`src/rtl/ctrl_ulab_seq.sv`:
```
// Multicycle control sequencer: walks FETCH/DECODE/EXECUTE/MEM/WB per instruction
// and drives the ALU operand selects and datapath enables from the current state.
module ctrl_ulab_seq #(
    parameter int MEM_WAIT = 1
) (
    input  logic       clk,
    input  logic       reset_n,
    input  logic [5:0] opcode,
    input  logic [5:0] funct,
    input  logic       zero,
    output logic       AluSrcA,
    output logic [1:0] AluSrcB,
    output logic [1:0] AluOp,
    output logic       PCWrite,
    output logic       PCWriteCond,
    output logic [1:0] PCSource,
    output logic       IorD,
    output logic       MemRead,
    output logic       MemWrite,
    output logic       IRWrite,
    output logic       RegWrite,
    output logic       RegDst,
    output logic       MemToReg,
    output logic       illegal,
    output logic [3:0] state
);

    typedef enum logic [3:0] {
        S_FETCH    = 4'd0,
        S_DECODE   = 4'd1,
        S_EXEC_R   = 4'd2,
        S_WB_R     = 4'd3,
        S_EXEC_I   = 4'd4,
        S_WB_I     = 4'd5,
        S_MEM_ADDR = 4'd6,
        S_MEM_RD   = 4'd7,
        S_MEM_WB   = 4'd8,
        S_MEM_WR   = 4'd9,
        S_BRANCH   = 4'd10,
        S_JUMP     = 4'd11
    } state_t;

    localparam logic [5:0] OP_RTYPE = 6'h00;
    localparam logic [5:0] OP_ADDI  = 6'h08;
    localparam logic [5:0] OP_LW    = 6'h23;
    localparam logic [5:0] OP_SW    = 6'h2B;
    localparam logic [5:0] OP_BEQ   = 6'h04;
    localparam logic [5:0] OP_J     = 6'h02;

    localparam logic [2:0] WAIT_LAST = 3'(MEM_WAIT);

    state_t     state_q;
    logic [2:0] wait_cnt;
    logic       wait_done;
    logic       op_known;
    logic       unused_inputs;

    // funct reaches the ALU decode directly; zero only matters to the PC write logic.
    assign unused_inputs = ^{funct, zero};
    assign wait_done     = (wait_cnt == WAIT_LAST);

    always_comb begin
        case (opcode)
            OP_RTYPE, OP_ADDI, OP_LW, OP_SW, OP_BEQ, OP_J: op_known = 1'b1;
            default:                                       op_known = 1'b0;
        endcase
    end

    // NOTE: sequential state uses non-blocking assignments so every register
    // samples pre-edge values, independent of statement order.
    always_ff @(posedge clk) begin
        if (!reset_n) begin
            state_q  <= S_FETCH;
            wait_cnt <= '0;
        end else begin
            // Counter restarts on every state change and only counts while a memory state holds.
            wait_cnt <= '0;
            case (state_q)
                S_FETCH: begin
                    if (wait_done) state_q <= S_DECODE;
                    else           wait_cnt <= wait_cnt + 3'd1;
                end
                S_DECODE: begin
                    case (opcode)
                        OP_RTYPE:      state_q <= S_EXEC_R;
                        OP_ADDI:       state_q <= S_EXEC_I;
                        OP_LW, OP_SW:  state_q <= S_MEM_ADDR;
                        OP_BEQ:        state_q <= S_BRANCH;
                        OP_J:          state_q <= S_JUMP;
                        default:       state_q <= S_FETCH;
                    endcase
                end
                S_EXEC_R:   state_q <= S_WB_R;
                S_WB_R:     state_q <= S_FETCH;
                S_EXEC_I:   state_q <= S_WB_I;
                S_WB_I:     state_q <= S_FETCH;
                S_MEM_ADDR: state_q <= (opcode == OP_LW) ? S_MEM_RD : S_MEM_WR;
                S_MEM_RD: begin
                    if (wait_done) state_q <= S_MEM_WB;
                    else           wait_cnt <= wait_cnt + 3'd1;
                end
                S_MEM_WB:   state_q <= S_FETCH;
                S_MEM_WR: begin
                    if (wait_done) state_q <= S_FETCH;
                    else           wait_cnt <= wait_cnt + 3'd1;
                end
                S_BRANCH:   state_q <= S_FETCH;
                S_JUMP:     state_q <= S_FETCH;
                default:    state_q <= S_FETCH;
            endcase
        end
    end

    // NOTE: every output gets a default before the case so no path infers a latch;
    // holding reset_n low blanks all outputs in the same cycle, even mid-access.
    always_comb begin
        AluSrcA     = 1'b0;
        AluSrcB     = 2'b00;
        AluOp       = 2'b00;
        PCWrite     = 1'b0;
        PCWriteCond = 1'b0;
        PCSource    = 2'b00;
        IorD        = 1'b0;
        MemRead     = 1'b0;
        MemWrite    = 1'b0;
        IRWrite     = 1'b0;
        RegWrite    = 1'b0;
        RegDst      = 1'b0;
        MemToReg    = 1'b0;
        illegal     = 1'b0;
        state       = 4'd0;
        if (reset_n) begin
            state = state_q;
            case (state_q)
                S_FETCH: begin
                    MemRead = 1'b1;
                    AluSrcB = 2'b01;
                    IRWrite = wait_done;
                    PCWrite = wait_done;
                end
                S_DECODE: begin
                    AluSrcB = 2'b11;
                    // The only opcode-dependent output: flags the DECODE cycle itself.
                    illegal = ~op_known;
                end
                S_EXEC_R: begin
                    AluSrcA = 1'b1;
                    AluOp   = 2'b10;
                end
                S_WB_R: begin
                    RegWrite = 1'b1;
                    RegDst   = 1'b1;
                end
                S_EXEC_I, S_MEM_ADDR: begin
                    AluSrcA = 1'b1;
                    AluSrcB = 2'b10;
                end
                S_WB_I:   RegWrite = 1'b1;
                S_MEM_RD: begin
                    MemRead = 1'b1;
                    IorD    = 1'b1;
                end
                S_MEM_WB: begin
                    RegWrite = 1'b1;
                    MemToReg = 1'b1;
                end
                S_MEM_WR: begin
                    MemWrite = 1'b1;
                    IorD     = 1'b1;
                end
                S_BRANCH: begin
                    AluSrcA     = 1'b1;
                    AluOp       = 2'b01;
                    PCWriteCond = 1'b1;
                    PCSource    = 2'b01;
                end
                S_JUMP: begin
                    PCWrite  = 1'b1;
                    PCSource = 2'b10;
                end
                default: state = state_q;
            endcase
        end
    end

endmodule

```
`config.mk`:
```
export PLATFORM = asap7
export DESIGN_NAME = ctrl_ulab_seq
export DESIGN_NICKNAME = d
export VERILOG_FILES = /design/src/rtl/ctrl_ulab_seq.sv
export SDC_FILE = /design/constraint.sdc
export NUM_CORES = 1
export LEC_CHECK = 0
export BUFFER_PORTS_ARGS = -buffer_cell BUFx2_ASAP7_75t_R
export CAP_MARGIN = 20
export CORE_MARGIN = 3
export CORE_UTILIZATION = 52
export CORNER = TC
export DETAILED_ROUTE_END_ITERATION = 10
export GPL_TIMING_DRIVEN = 0
export PLACE_DENSITY = 0.85
export SLEW_MARGIN = 40
export SYNTH_ARGS = -nofsm -noshare
export SYNTH_HDL_FRONTEND = slang
export SYNTH_SLANG_ARGS = --single-unit
```
`constraint.sdc`:
```
# times in ps, capacitances in fF
create_clock -name clk -period 390 [get_ports clk]
set_input_delay 19.5 -clock clk [delete_from_list [all_inputs] [get_ports clk]]
set_output_delay 19.5 -clock clk [all_outputs]
set_load 1 [all_outputs]
```
### Word-level counts from Yosys, hierarchy flattened

Cells that the tools add are included.

| storage, ports and cells | value |
|---|---|
| bits in registers | 7 |
| bits of input ports | 15 |
| output and inout port bits | 21 |

| operators by class | value |
|---|---|
| add/subtract/negate cells | 1 |
| eq/ne operators | 20 |
| multiplexer cells | 36 |
| bitwise logic cells | 3 |
| reduce and logical (&&, ||, !) cells | 12 |

Operators by type and width:

| kind | count |
|---|---|
| 4-bit case mux with 7 select lines | 1 |
| 1-bit two-way mux | 22 |
| 4-bit two-way mux | 5 |
| 4-bit case mux with 5 select lines | 1 |
| 4-bit by 3-bit == test with 1-bit output (second input constant) | 4 |
| 4-bit == test (second input constant) | 4 |
| 6-bit == test (second input constant) | 2 |
| 3-bit OR reduction | 3 |
| 4-bit by 2-bit == test with 1-bit output (second input constant) | 2 |
| 2-bit case mux with 2 select lines | 2 |
| 2-bit OR reduction | 4 |
| 6-bit by 2-bit == test with 1-bit output (second input constant) | 1 |
| 6-bit by 3-bit == test with 1-bit output (second input constant) | 1 |
| 6-bit by 4-bit == test with 1-bit output (second input constant) | 1 |
| 6-bit logical NOT | 1 |
| 2-bit two-way mux | 3 |
| 2-bit inequality test (second input constant) | 3 |
| 2-bit case mux with 3 select lines | 1 |
| 6-bit OR reduction | 1 |
| 4-bit by 1-bit == test with 1-bit output (second input constant) | 1 |
| 4-bit logical NOT | 1 |
| 4-bit OR reduction | 1 |
| 3-bit by 1-bit adder with 3-bit output (second input constant) | 1 |
| 3-bit by 1-bit == test with 1-bit output (second input constant) | 1 |
| other kinds (3) | 5 |

### Depth between registers and ports, before layout

Gate-level depths: netlist of the first run.

| logic depth | value |
|---|---|
| depth after elaboration | 6 |
| mapped depth | 6 |
| depth with buffers taken out | 5 |

### Least setup slack after synthesis of the first run

OpenSTA, ideal clock, no wires.

| timing | value |
|---|---|
| path kind | reg-to-reg |
| from | reg state_q[0] |
| to | reg state_q[1] |
| arrival time | 200.9 ps |
| data required time | 372.5 ps |
| slack | 171.6 ps |
| stages on the path, launching flop included | 6 |
| cells stage by stage | DFFHQNx1 BUFx2 AND2x2 AND3x1 AO21x1 OA21x2 |

| on the way | value |
|---|---|
| longest elaborated chain between the ends | 3 |

Ends and longest elaborated chain:

| element | RTL line | source |
|---|---|---|
| from (decl) | 52 | `state_t state_q;` |
| from (signal assigned) | 97 | `S_MEM_ADDR: state_q <= (opcode == OP_LW) ? S_MEM_RD : S_MEM_WR;` |
| 4-bit by 3-bit == test with 1-bit output, or another cell as far along | 78 | `case (state_q)` |
| 2-bit inequality test (no line) | n/a |  |
| 3-bit AND reduction (no line) | n/a |  |

Parallel ways exist; a longest one is shown, timed or not.
A chain may end at the register's enable or synchronous reset.

### Final worst setup path of the first run

| timing | value |
|---|---|
| from | reg state_q[0] |
| to | out RegWrite |

| on the way | value |
|---|---|
| longest elaborated chain between the ends | 4 |

Ends and longest elaborated chain:

| element | RTL line | source |
|---|---|---|
| 4-bit == test, or another cell as far along | 134 | `case (state_q)` |
| 3-bit OR reduction (no line) * | n/a |  |
| 1-bit two-way mux * | 134 |  |
| 1-bit two-way mux * | 132 | `if (reset_n) begin` |
| to (decl) | 21 | `output logic RegWrite,` |

Mark *: on every way between the ends. The rest lies on a longest branch, timed or not.

==> metrics.md, run 1 <==
| Metric | Value |
|---|---|
| Final Core Density | 72.1% |
| Maximum number of pins on one net before global-route repair | 11 |
| Cells on worst reg2reg path | 5 |
| Total global-route track usage | 3.20% |
| Worst-case clock buffer depth | 2 |
| Flop2flop setup slack | around 160 ps |
| Antenna diode count | 0 |
| Total via count in the routed design | 1084 |
| First-pass GRT wire length | between 400 and 500 um |
| # H-tree levels | 1 |
| Capturing element type of the critical path | output port |
| Worst Hold Margin | 21.0 ps |
| Gate Count Post-Synth | 104 |
| Pins over their slew limit | 0 |
| Startpoint kind of the worst setup timing path | register |
| Drt first pass iters | 2 |
| Clock Skews | 2.15 ps |
| Port Buffers | 27 |
| Reg-to-Reg Start | state_q[2] |
| Chip width | about 11 um |
| Count of distinct cell types in the synthesized netlist | 25 |
| Total core area | between 15 and 20 sq um |
| Type of the worst setup path | register to output port |
| Share of final-layout standard cells stronger than drive strength 1 | 47.4% |
| Minimum clock period after layout | 266 ps |
| Post-Layout Cell Count | roughly 170 |
| Synthesized area divided by synthesized cell count | 0.107 sq um |
| Top achievable clock speed | 3.77 GHz |
| Final net count | 151 |
| Worst-path maximum fanout | 10 |
| Final setup vio count | 0 |
| Die height | 10.6 um |
| Cts bufs inserted | 3 |
| Cells after DPL | 163 |
| Initial core utilization | 56.0% |
| Leakage dissipation | approximately 13 nW |
| Critical R2R Capture | state_q[0] |
| Remaining number of nets flagged by the antenna check after routing | 0 |
| Main area contributors after synthesis | DFFHQNx1_ASAP7_75t_R, AND3x1_ASAP7_75t_R, AND4x1_ASAP7_75t_R |
| Setup repair after global routing missed its margin | false |
| Weighted congestion reported at the end of routability-driven placement | 0.501 |
| Fraction of the yosys area taken by sequential cells | 18.4% |
| Worst Max-Slew Pin Slew | 59.8 ps |
| Required time of the worst setup path | 371 ps |
| Crit path to | RegWrite |
| Status | finished, final reports clean |
| Summed instance area of the synthesized netlist | 11.1 sq um |
| Clock transition at the register clock pins on the worst setup and hold paths after CTS | 14 ps |
| Via count of the first global-routing pass | 976 |
| Top library cells by usage in the layout, fill and taps aside | BUFx2_ASAP7_75t_R, AND3x1_ASAP7_75t_R, INVx1_ASAP7_75t_R |
| Cts-stage hold buffer count | 0 |
| Vias per inst | 6.49 |
| Half-perimeter wire length after detailed placement | 259 um |
| Biggest area consumer among synthesized cells | DFFHQNx1_ASAP7_75t_R |
| Max-cap violations | 0 |
| Portion of synthesized cell area occupied by the leading cell type | 18.4% |
| Wire per inst | 1.85 um |
| Total congestion overflow | 0 |
| CTS-repair resized insts | 0 |
| Clock tree sinks | 7 |
| Main flop type after synthesis | DFFHQNx1_ASAP7_75t_R |
| Period utilization | between 60% and 70% |
| CTS root buffer | BUFx2_ASAP7_75t_R |
| Power per Cell Area | 11900 nW/um^2 |
| TritonCTS clock tree | built |
| Register bit count reported by yosys | 7 |
| Total of warnings raised by yosys | 1 |
| Number of design rule violations left after detail routing | 0 |
| Wire length after detailed routing | between 300 and 400 um |
| Count of standard-cell rows | 16 |
| Peak VDD IR | 3700 uV |
| Clk Latency, worst-skew pair | between 30 and 40 ps |
| Slew HR | 81.3% |
| Arrival time at the worst endpoint | 246 ps |
| Synthesized Nets | 119 |
| Async set-or-reset flop fraction in the synthesized netlist | 0% |
| Sum of negative setup slack | 0 ps |
| Most common library cell in the layout ignoring fill and taps | BUFx2_ASAP7_75t_R |
| Classification of the worst-slack hold path | primary input to register |
| Area growth, synth to finish | 28.8% |
| Setup fix buffers added after clock tree synthesis | 0 |
| Die area | 113 sq um |
| Iteration-0 DRC count of the detailed router | 64 |
| Number of top-level pins | 36 |
| Hold violation count in the final report | 0 |
| Worst setup path start | state_q[0] |
## routing by layer
metal / routed length [um] / GRT usage, % / part of all wire, % / vias to the layer above
M7: 0 / 0 / 0 / -
M6: 0 / 0 / 0 / 0
M5: 14 / 1.34 / 4.5 / 0
M4: 56 / 2.62 / 18 / 15
M3: 133 / 5.42 / 43 / 88
M2: 105 / 6.43 / 34 / 548
M1: - / - / - / 433
## worst min path at each step
stage / from / to / slack (ps) / depth (start not counted)
floorplan: reset_n / state_q[0] / 57 / 2
global placement: reset_n / state_q[0] / 62 / 2
detailed placement: reset_n / state_q[0] / 61 / 2
CTS: reset_n / state_q[0] / 20 / 2
global route: reset_n / state_q[0] / 21 / 2
finish: reset_n / state_q[0] / 21 / 2
## flip-flops by register name, summed over array words and instances, names as in the netlist
| signal | count |
|---|---|
| state_q | 4 |
| wait_cnt | 3 |
## final cells by class
class                      instances  area (sq um)
multi-input combinational         76          7.79
fill                             131          5.54
sequential                         7          2.04
timing repair buffer              27          1.97
tap                               32         0.933
buffer                             9         0.729
inverter                          12         0.539
clock buffer                       4         0.292
## per-stage QoR
step / cell area [sq um] / worst slack, ps / total power, mW
detailed placement: 14.0 / 160 / 0.153
finish: 14.3 / 124 / 0.169
CTS: 14.3 / 124 / 0.171
global route: 14.3 / 115 / 0.177
floorplan: 11.1 / 172 / 0.130
global placement: 14.0 / 160 / 0.151
## power by group
part	internal (mW)	switching, mW	total (mW)	leakage (nW)
clock	0.0103	0.00771	0.0180	0.273
sequential	0.0326	0.00837	0.0410	1.57
combinational	0.0564	0.0541	0.111	11.4
## synth_stat cells, types with 3 or more instances
cell type              n
AO21x1_ASAP7_75t_R     6
DFFHQNx1_ASAP7_75t_R   7
AND3x1_ASAP7_75t_R    13
OA211x2_ASAP7_75t_R    4
OR3x1_ASAP7_75t_R      6
BUFx2_ASAP7_75t_R      8
AND4x1_ASAP7_75t_R     8
OR2x2_ASAP7_75t_R      3
OA21x2_ASAP7_75t_R     6
AND2x2_ASAP7_75t_R     8
NOR2x1_ASAP7_75t_R     3
INVx1_ASAP7_75t_R     11
## kinds of logic (layout without fill, tap and decap cells)
family	count (synthesis)	in the layout	share of synthesized area [%]
simple gates	51	51	43.8
compound gates	22	22	21.8
buf+inv	21	52	11.4
flops	7	7	18.4
xor+xnor	3	3	4.60
## worst max-delay path: stages, from the launching register on
cell	delay [ps]
DFFHQNx1_ASAP7_75t_R	74
BUFx2_ASAP7_75t_R	45
AND3x1_ASAP7_75t_R	30
OA21x2_ASAP7_75t_R	21
OA21x2_ASAP7_75t_R	20
BUFx2_ASAP7_75t_R	18
No activity file was read; power rests on OpenSTA's default activity.
==> inputs of run 2 (changes only) <==
CORE_UTILIZATION = 49   (was 52)
PLACE_DENSITY = 0.81   (was 0.85)
clock period = 250 ps   (was 390 ps; I/O delays follow)
==> metrics.md, run 2 (synthesis results as in run 1) <==
| Metric | Value |
|---|---|
| Status | finished, final reports clean |
| Area of all placed cells without fillers | 15.0 sq um (+5.1%) |
| Top achievable clock speed | 4.07 GHz |
| Required time of the worst setup path | 238 ps (-133 ps) |
| Weighted congestion reported at the end of routability-driven placement | 0.499 (-0.26%) |
| Footprint of the multi-input gates | 7.84 sq um (+0.75%) |
| Crit path max-delay family | flip-flops |
| Via count of the first global-routing pass | 1012 (+3.7%) |
| Hold Crit Depth | 2 (unchanged) |
| Area growth, synth to finish | 35.4% |
| Clock transition at the register clock pins on the worst setup and hold paths after CTS | 15 ps (about the same) |
| Area used by sequential logic in the layout | 2.06 sq um (+0.71%) |
| Initial core utilization | 54.7% (-1.3 points) |
| Arrival time at the worst endpoint | 233 ps (-13 ps) |
| Iteration-0 DRC count of the detailed router | 35 (-45%) |
| CP Cell Sequence | BUFx3 -> NOR2x1 -> AND3x1 -> OR2x2 -> BUFx2 |
| Number of flip-flops under the largest register name | 4 (unchanged) |
| Antenna diode count | 0 (unchanged) |
| Worst setup path start | state_q[0] |
| Reg-to-Reg Start | state_q[0] |
| First-pass GRT wire length | 479 um (+1.7%) |
| Hold violation count in the final report | 0 (unchanged) |
| Top library cells by usage in the layout, fill and taps aside | BUFx2_ASAP7_75t_R, AND3x1_ASAP7_75t_R, INVx1_ASAP7_75t_R |
| Remaining number of nets flagged by the antenna check after routing | 0 (unchanged) |
| Worst Hold Path EP | state_q[0] |
| Worst-path maximum fanout | 10 (unchanged) |
| Leakage dissipation | 14.7 nW (+11%) |
| Final net count | 157 (+4.0%) |
| Worst slack, placed | 19.4 ps (-140 ps) |
| Worst-case clock buffer depth | 2 (unchanged) |
| TritonCTS clock tree | built |
| Flop2flop setup slack | 7 ps (-152 ps) |
| Die height | 10.8 um (+1.3%) |
| Pins over their slew limit | 0 (unchanged) |
| Number of design rule violations left after detail routing | 0 (unchanged) |
| Final Core Density | 74.0% (+1.9 points) |
| Number of top-level pins | 36 (unchanged) |
| Critical R2R Capture | state_q[3] |
| Type of the worst setup path | register to output port |
| Cells on worst reg2reg path | 6 (+1) |
| Final setup vio count | 0 (unchanged) |
| Total core area | 20.3 sq um (+2.4%) |
| Power per Cell Area | 18900 nW/um^2 (+59%) |
| Total via count in the routed design | 1106 (+2.0%) |
| Maximum number of pins on one net before global-route repair | 11 (unchanged) |
| # H-tree levels | 1 (unchanged) |
| Most common library cell in the layout ignoring fill and taps | BUFx2_ASAP7_75t_R |
| Clk Latency, worst-skew pair | 38 ps (about the same) |
| Startpoint kind of the worst setup timing path | register |
| Final WS setup | 4.13 ps (-120 ps) |
| Cts-stage hold buffer count | 0 (unchanged) |
| Max-cap violations | 0 (unchanged) |
| Largest reg by FF count | state_q |
| Number of filler cells placed in the layout | 118 (-9.9%) |
| Wire per inst | 1.86 um (+0.59%) |
| Vias per inst | 6.39 (-1.5%) |
| Slew HR | 83.8% (+2.5 points) |
| Clock tree sinks | 7 (unchanged) |
| Drt first pass iters | 3 (+1) |
| Clock Skews | 2.34 ps (+0.194 ps) |
| Port Buffers | 27 (unchanged) |
| Sum of negative setup slack | 0 ps (unchanged) |
| Period utilization | between 90% and 100% |
| Total congestion overflow | 0 (unchanged) |
| Half-perimeter wire length after detailed placement | 262 um (+1.2%) |
| CP bufs+invs | 2 (unchanged) |
| Worst Hold Margin | 15.3 ps (-5.72 ps) |
| Minimum clock period after layout | around 250 ps |
| Chip width | 10.8 um (+1.3%) |
| Hold Startpoint | reset_n |
| CTS root buffer | BUFx2_ASAP7_75t_R |
| Count of standard-cell rows | 16 (unchanged) |
| Wire length after detailed routing | 322 um (+4.2%) |
| Classification of the worst-slack hold path | primary input to register |
| Share of final-layout standard cells stronger than drive strength 1 | 51.8% (+4.4 points) |
| Placed Instance Area | 14.0 sq um (unchanged) |
| Capturing element type of the critical path | output port |
| Worst Max-Slew Pin Slew | 51.8 ps (-7.99 ps) |
| Total global-route track usage | 3.29% (+0.090 points) |
| Cts bufs inserted | 3 (unchanged) |
| Die area | 116 sq um (+2.6%) |
| Cell with the largest stage delay on the worst path | DFFHQNx2_ASAP7_75t_R |
| Peak VDD IR | 5780 uV (+56%) |
| Slowest Stage Delay on Critical Path | 71 ps (-3 ps) |
| Largest registers | state_q (4), wait_cnt (3) |
-- run 2: area by class of cell --
type / count / area share [%]
inverter: 12 / 3.79
sequential: 7 / 13.7
timing repair buffer: 33 / 16.6
clock buffer: 4 / 1.94
buffer: 9 / 5.53
multi-input combinational: 76 / 52.2
tap: 32 / 6.21
-- run 2: stage by stage --
stage | total power [mW] | instances
global route | 0.295 | 173
detailed placement | 0.238 | 163
global placement | 0.236 | 163
floorplan | 0.203 | 104
finish | 0.283 | 173
CTS | 0.272 | 169
-- run 2: worst max-delay path by stage --
stage	slack (ps)	cells past startpoint	to
2_1_floorplan	32	5	state_q[1]
3_3_place_gp	20	5	state_q[1]
3_5_place_dp	19	5	state_q[0]
4_1_cts	-1	4	illegal
5_1_grt	-1	5	PCWrite
6_report	4	5	PCWrite
-- run 2: layer usage --
metal / routed length, um / global-route usage, %
M7: 0 / 0
M6: 0 / 0
M5: 21 / 1.86
M4: 53 / 2.23
M3: 142 / 5.80
M2: 105 / 6.37
-- run 2: timing repair --
item                                    in CTS  in global routing
pin swaps                                    0                  1
setup buffers                                2                  4
gates resized for setup                      4                  4
endpoints found under the setup margin       7                  7
endpoints found under the hold margin        0                  0
-- run 2: report_power, final --
part	leakage [nW]	internal, mW	switching (mW)
clock	0.273	0.0161	0.0128
sequential	1.62	0.0513	0.0114
combinational	12.8	0.101	0.0906
==> inputs of run 3 (changes only) <==
REMOVE_ABC_BUFFERS = 1   (was default)
==> metrics.md, run 3 (synthesis results as in run 1) <==
| Metric | Value |
|---|---|
| Status | finished, final reports clean |
| Sequential fraction of design power | 23.9% (+1.8 points) |
| Final net count | 153 (-2.5%) |
| Via count of the first global-routing pass | 1033 (+2.1%) |
| Largest reg by FF count | state_q |
| Share of total power in combinational logic | 66.1% (-1.6 points) |
| Proportion of power drawn by the clock network | 10.1% (about the same) |
| Top library cells by usage in the layout, fill and taps aside | BUFx2_ASAP7_75t_R, AND3x1_ASAP7_75t_R, INVx1_ASAP7_75t_R |
| Initial core utilization | 54.7% (unchanged) |
| Worst Max-Slew Pin Slew | 64.7 ps (+12.8 ps) |
| Switching power share of the total | 40.9% (+0.35 points) |
| Port Buffers | 28 (+3.7%) |
| Sum of internal, switching and leakage power | 0.281 mW (-0.72%) |
| Die area | 116 sq um (unchanged) |
| Iteration-0 DRC count of the detailed router | 17 (-51%) |
| Cell internal pwr | 0.166 mW (-1.3%) |
| Type of the worst setup path | register to output port |
| Worst-path maximum fanout | 7 (-3) |
| Maximum number of pins on one net before global-route repair | 20 (+9) |
| Count of standard-cell rows | 16 (unchanged) |
| Remaining number of nets flagged by the antenna check after routing | 0 (unchanged) |
| Clock Skews | 2.03 ps (-0.306 ps) |
| Minimum clock period after layout | 247 ps (+1.44 ps) |
| M4 GRT Util | 2.80% (+0.57 points) |
| Classification of the worst-slack hold path | primary input to register |
| Antenna diode count | 0 (unchanged) |
| M3 WL | 154 um (+8.5%) |
| Area of all placed cells without fillers | 14.6 sq um (-2.6%) |
| Hold Crit Depth | 2 (unchanged) |
| TritonCTS clock tree | built |
| Arrival time at the worst endpoint | 235 ps (about the same) |
| Hold violation count in the final report | 0 (unchanged) |
| Pins over their slew limit | 0 (unchanged) |
| First-pass GRT wire length | 482 um (+0.63%) |
| Required time of the worst setup path | 238 ps (about the same) |
| Chip width | 10.8 um (unchanged) |
| Wire per inst | 1.93 um (+4.0%) |
| Vias per inst | 6.44 (+0.79%) |
| Power per Cell Area | 19200 nW/um^2 (+2.0%) |
| Weighted congestion reported at the end of routability-driven placement | 0.532 (+6.5%) |
| Max-cap violations | 0 (unchanged) |
| Final setup vio count | 0 (unchanged) |
| Top achievable clock speed | 4.04 GHz (-0.58%) |
| M3 GRT Util | 6.71% (+0.91 points) |
| Switching power of the nets | 0.115 mW (+0.14%) |
| Clock tree sinks | 7 (unchanged) |
| Cts bufs inserted | 3 (unchanged) |
| Total global-route track usage | 3.33% (+0.037 points) |
| Die height | 10.8 um (unchanged) |
| Total core area | 20.3 sq um (unchanged) |
| Largest registers | state_q (4), wait_cnt (3) |
| Number of design rule violations left after detail routing | 0 (unchanged) |
| Leakage dissipation | 14.0 nW (-4.6%) |
| Cells on worst reg2reg path | 6 (unchanged) |
| Area growth, synth to finish | 31.8% |
| M4 layer wire length in the routed design | 51 um (-3.8%) |
| CTS root buffer | BUFx2_ASAP7_75t_R |
| Share of final-layout standard cells stronger than drive strength 1 | 51.8% (about the same) |
| # H-tree levels | 1 (unchanged) |
| Half-perimeter wire length after detailed placement | 241 um (-8.1%) |
| Period utilization | 98.9% (+0.58 points) |
| Startpoint kind of the worst setup timing path | register |
| Placed Instance Area | 13.3 sq um (-4.7%) |
| Slew HR | 79.8% (-4.0 points) |
| GR peak layer | M3 |
| M2 GRT Util | 4.95% (-1.4 points) |
| M2 wire length | 93 um (-11%) |
| Number of flip-flops under the largest register name | 4 (unchanged) |
| Clk Latency, worst-skew pair | 38 ps (about the same) |
| Worst-case clock buffer depth | 2 (unchanged) |
| Setup repair after global routing missed its margin | true |
| Wire length after detailed routing | 327 um (+1.6%) |
| Clock transition at the register clock pins on the worst setup and hold paths after CTS | 15 ps (about the same) |
| Total via count in the routed design | 1089 (-1.5%) |
| Most common library cell in the layout ignoring fill and taps | BUFx2_ASAP7_75t_R |
| Number of top-level pins | 36 (unchanged) |
| Peak VDD IR | 7910 uV (+37%) |
| Drt first pass iters | 2 (-1) |
| Capturing element type of the critical path | output port |
| Number of filler cells placed in the layout | 129 (+9.3%) |
| Total congestion overflow | 0 (unchanged) |
-- run 3: cell types whose count changed in the layout (fill, tap and decap cells not counted), sizes merged --
cell | before | now
BUF | 46 | 42
-- run 3: stage by stage --
stage          setup TNS, ps  worst slack, ps  cells  utilization (%)  hold WS (ps)
2_1_floorplan         -0.746           -0.746     95                -          14.4
3_3_place_gp           -84.0            -23.7    155             65.7          56.8
3_5_place_dp           -87.2            -24.3    155             65.7          57.9
4_1_cts                    0             2.98    167             70.9          16.3
5_1_grt                -4.31            -2.44    169             72.1          18.6
6_report                   0             2.69    169             72.1          18.5
-- run 3: worst max-delay path, cell delays in order (launching register included) --
cell and delay [ps]:
DFFHQNx2_ASAP7_75t_R 74, BUFx4f_ASAP7_75t_R 30, AND5x1_ASAP7_75t_R 42, AND4x1_ASAP7_75t_R 29, BUFx2_ASAP7_75t_R 20
-- run 3: worst paths after layout --
path	slack, ps	to	from
worst max register to register	10	state_q[3]	state_q[0]
worst max-delay path	3	illegal	state_q[1]
worst min-delay path	18	wait_cnt[2]	reset_n
worst min register to register	69	wait_cnt[0]	wait_cnt[0]
-- run 3: layout make-up --
class	instances	area [sq um]	share of cell area, %
Multi-Input combinational cell	76	7.79	53.2
Timing Repair Buffer	38	2.95	20.1
Sequential cell	7	2.10	14.4
Tap cell	32	0.933	6.38
Inverter	12	0.569	3.89
Clock buffer	4	0.292	1.99
-- run 3: per-layer routing --
layer / part of all wire [%] / vias up
M3: 47 / 68
M6: 0 / 0
M7: 0 / -
M4: 16 / 20
M1: - / 437
M5: 8.6 / 0
M2: 28 / 564
-- run 3: repair_timing --
action                                  4_1_cts  5_1_grt
cloned                                        0        0
endpoints found under the setup margin       23        6
setup buffers                                 8        2
gates resized for setup                       4        4
hold buffers                                  0        0
pin swaps                                     0        0
-- run 3: power by group through the flow --
stage	logic [mW]	registers [mW]	clock network, mW
after floorplan	0.115	0.0777	0
after global placement	0.144	0.0826	0
after detailed placement	0.146	0.0828	0
after CTS	0.180	0.0669	0.0282
after global routing	0.194	0.0677	0.0296
final	0.186	0.0671	0.0283
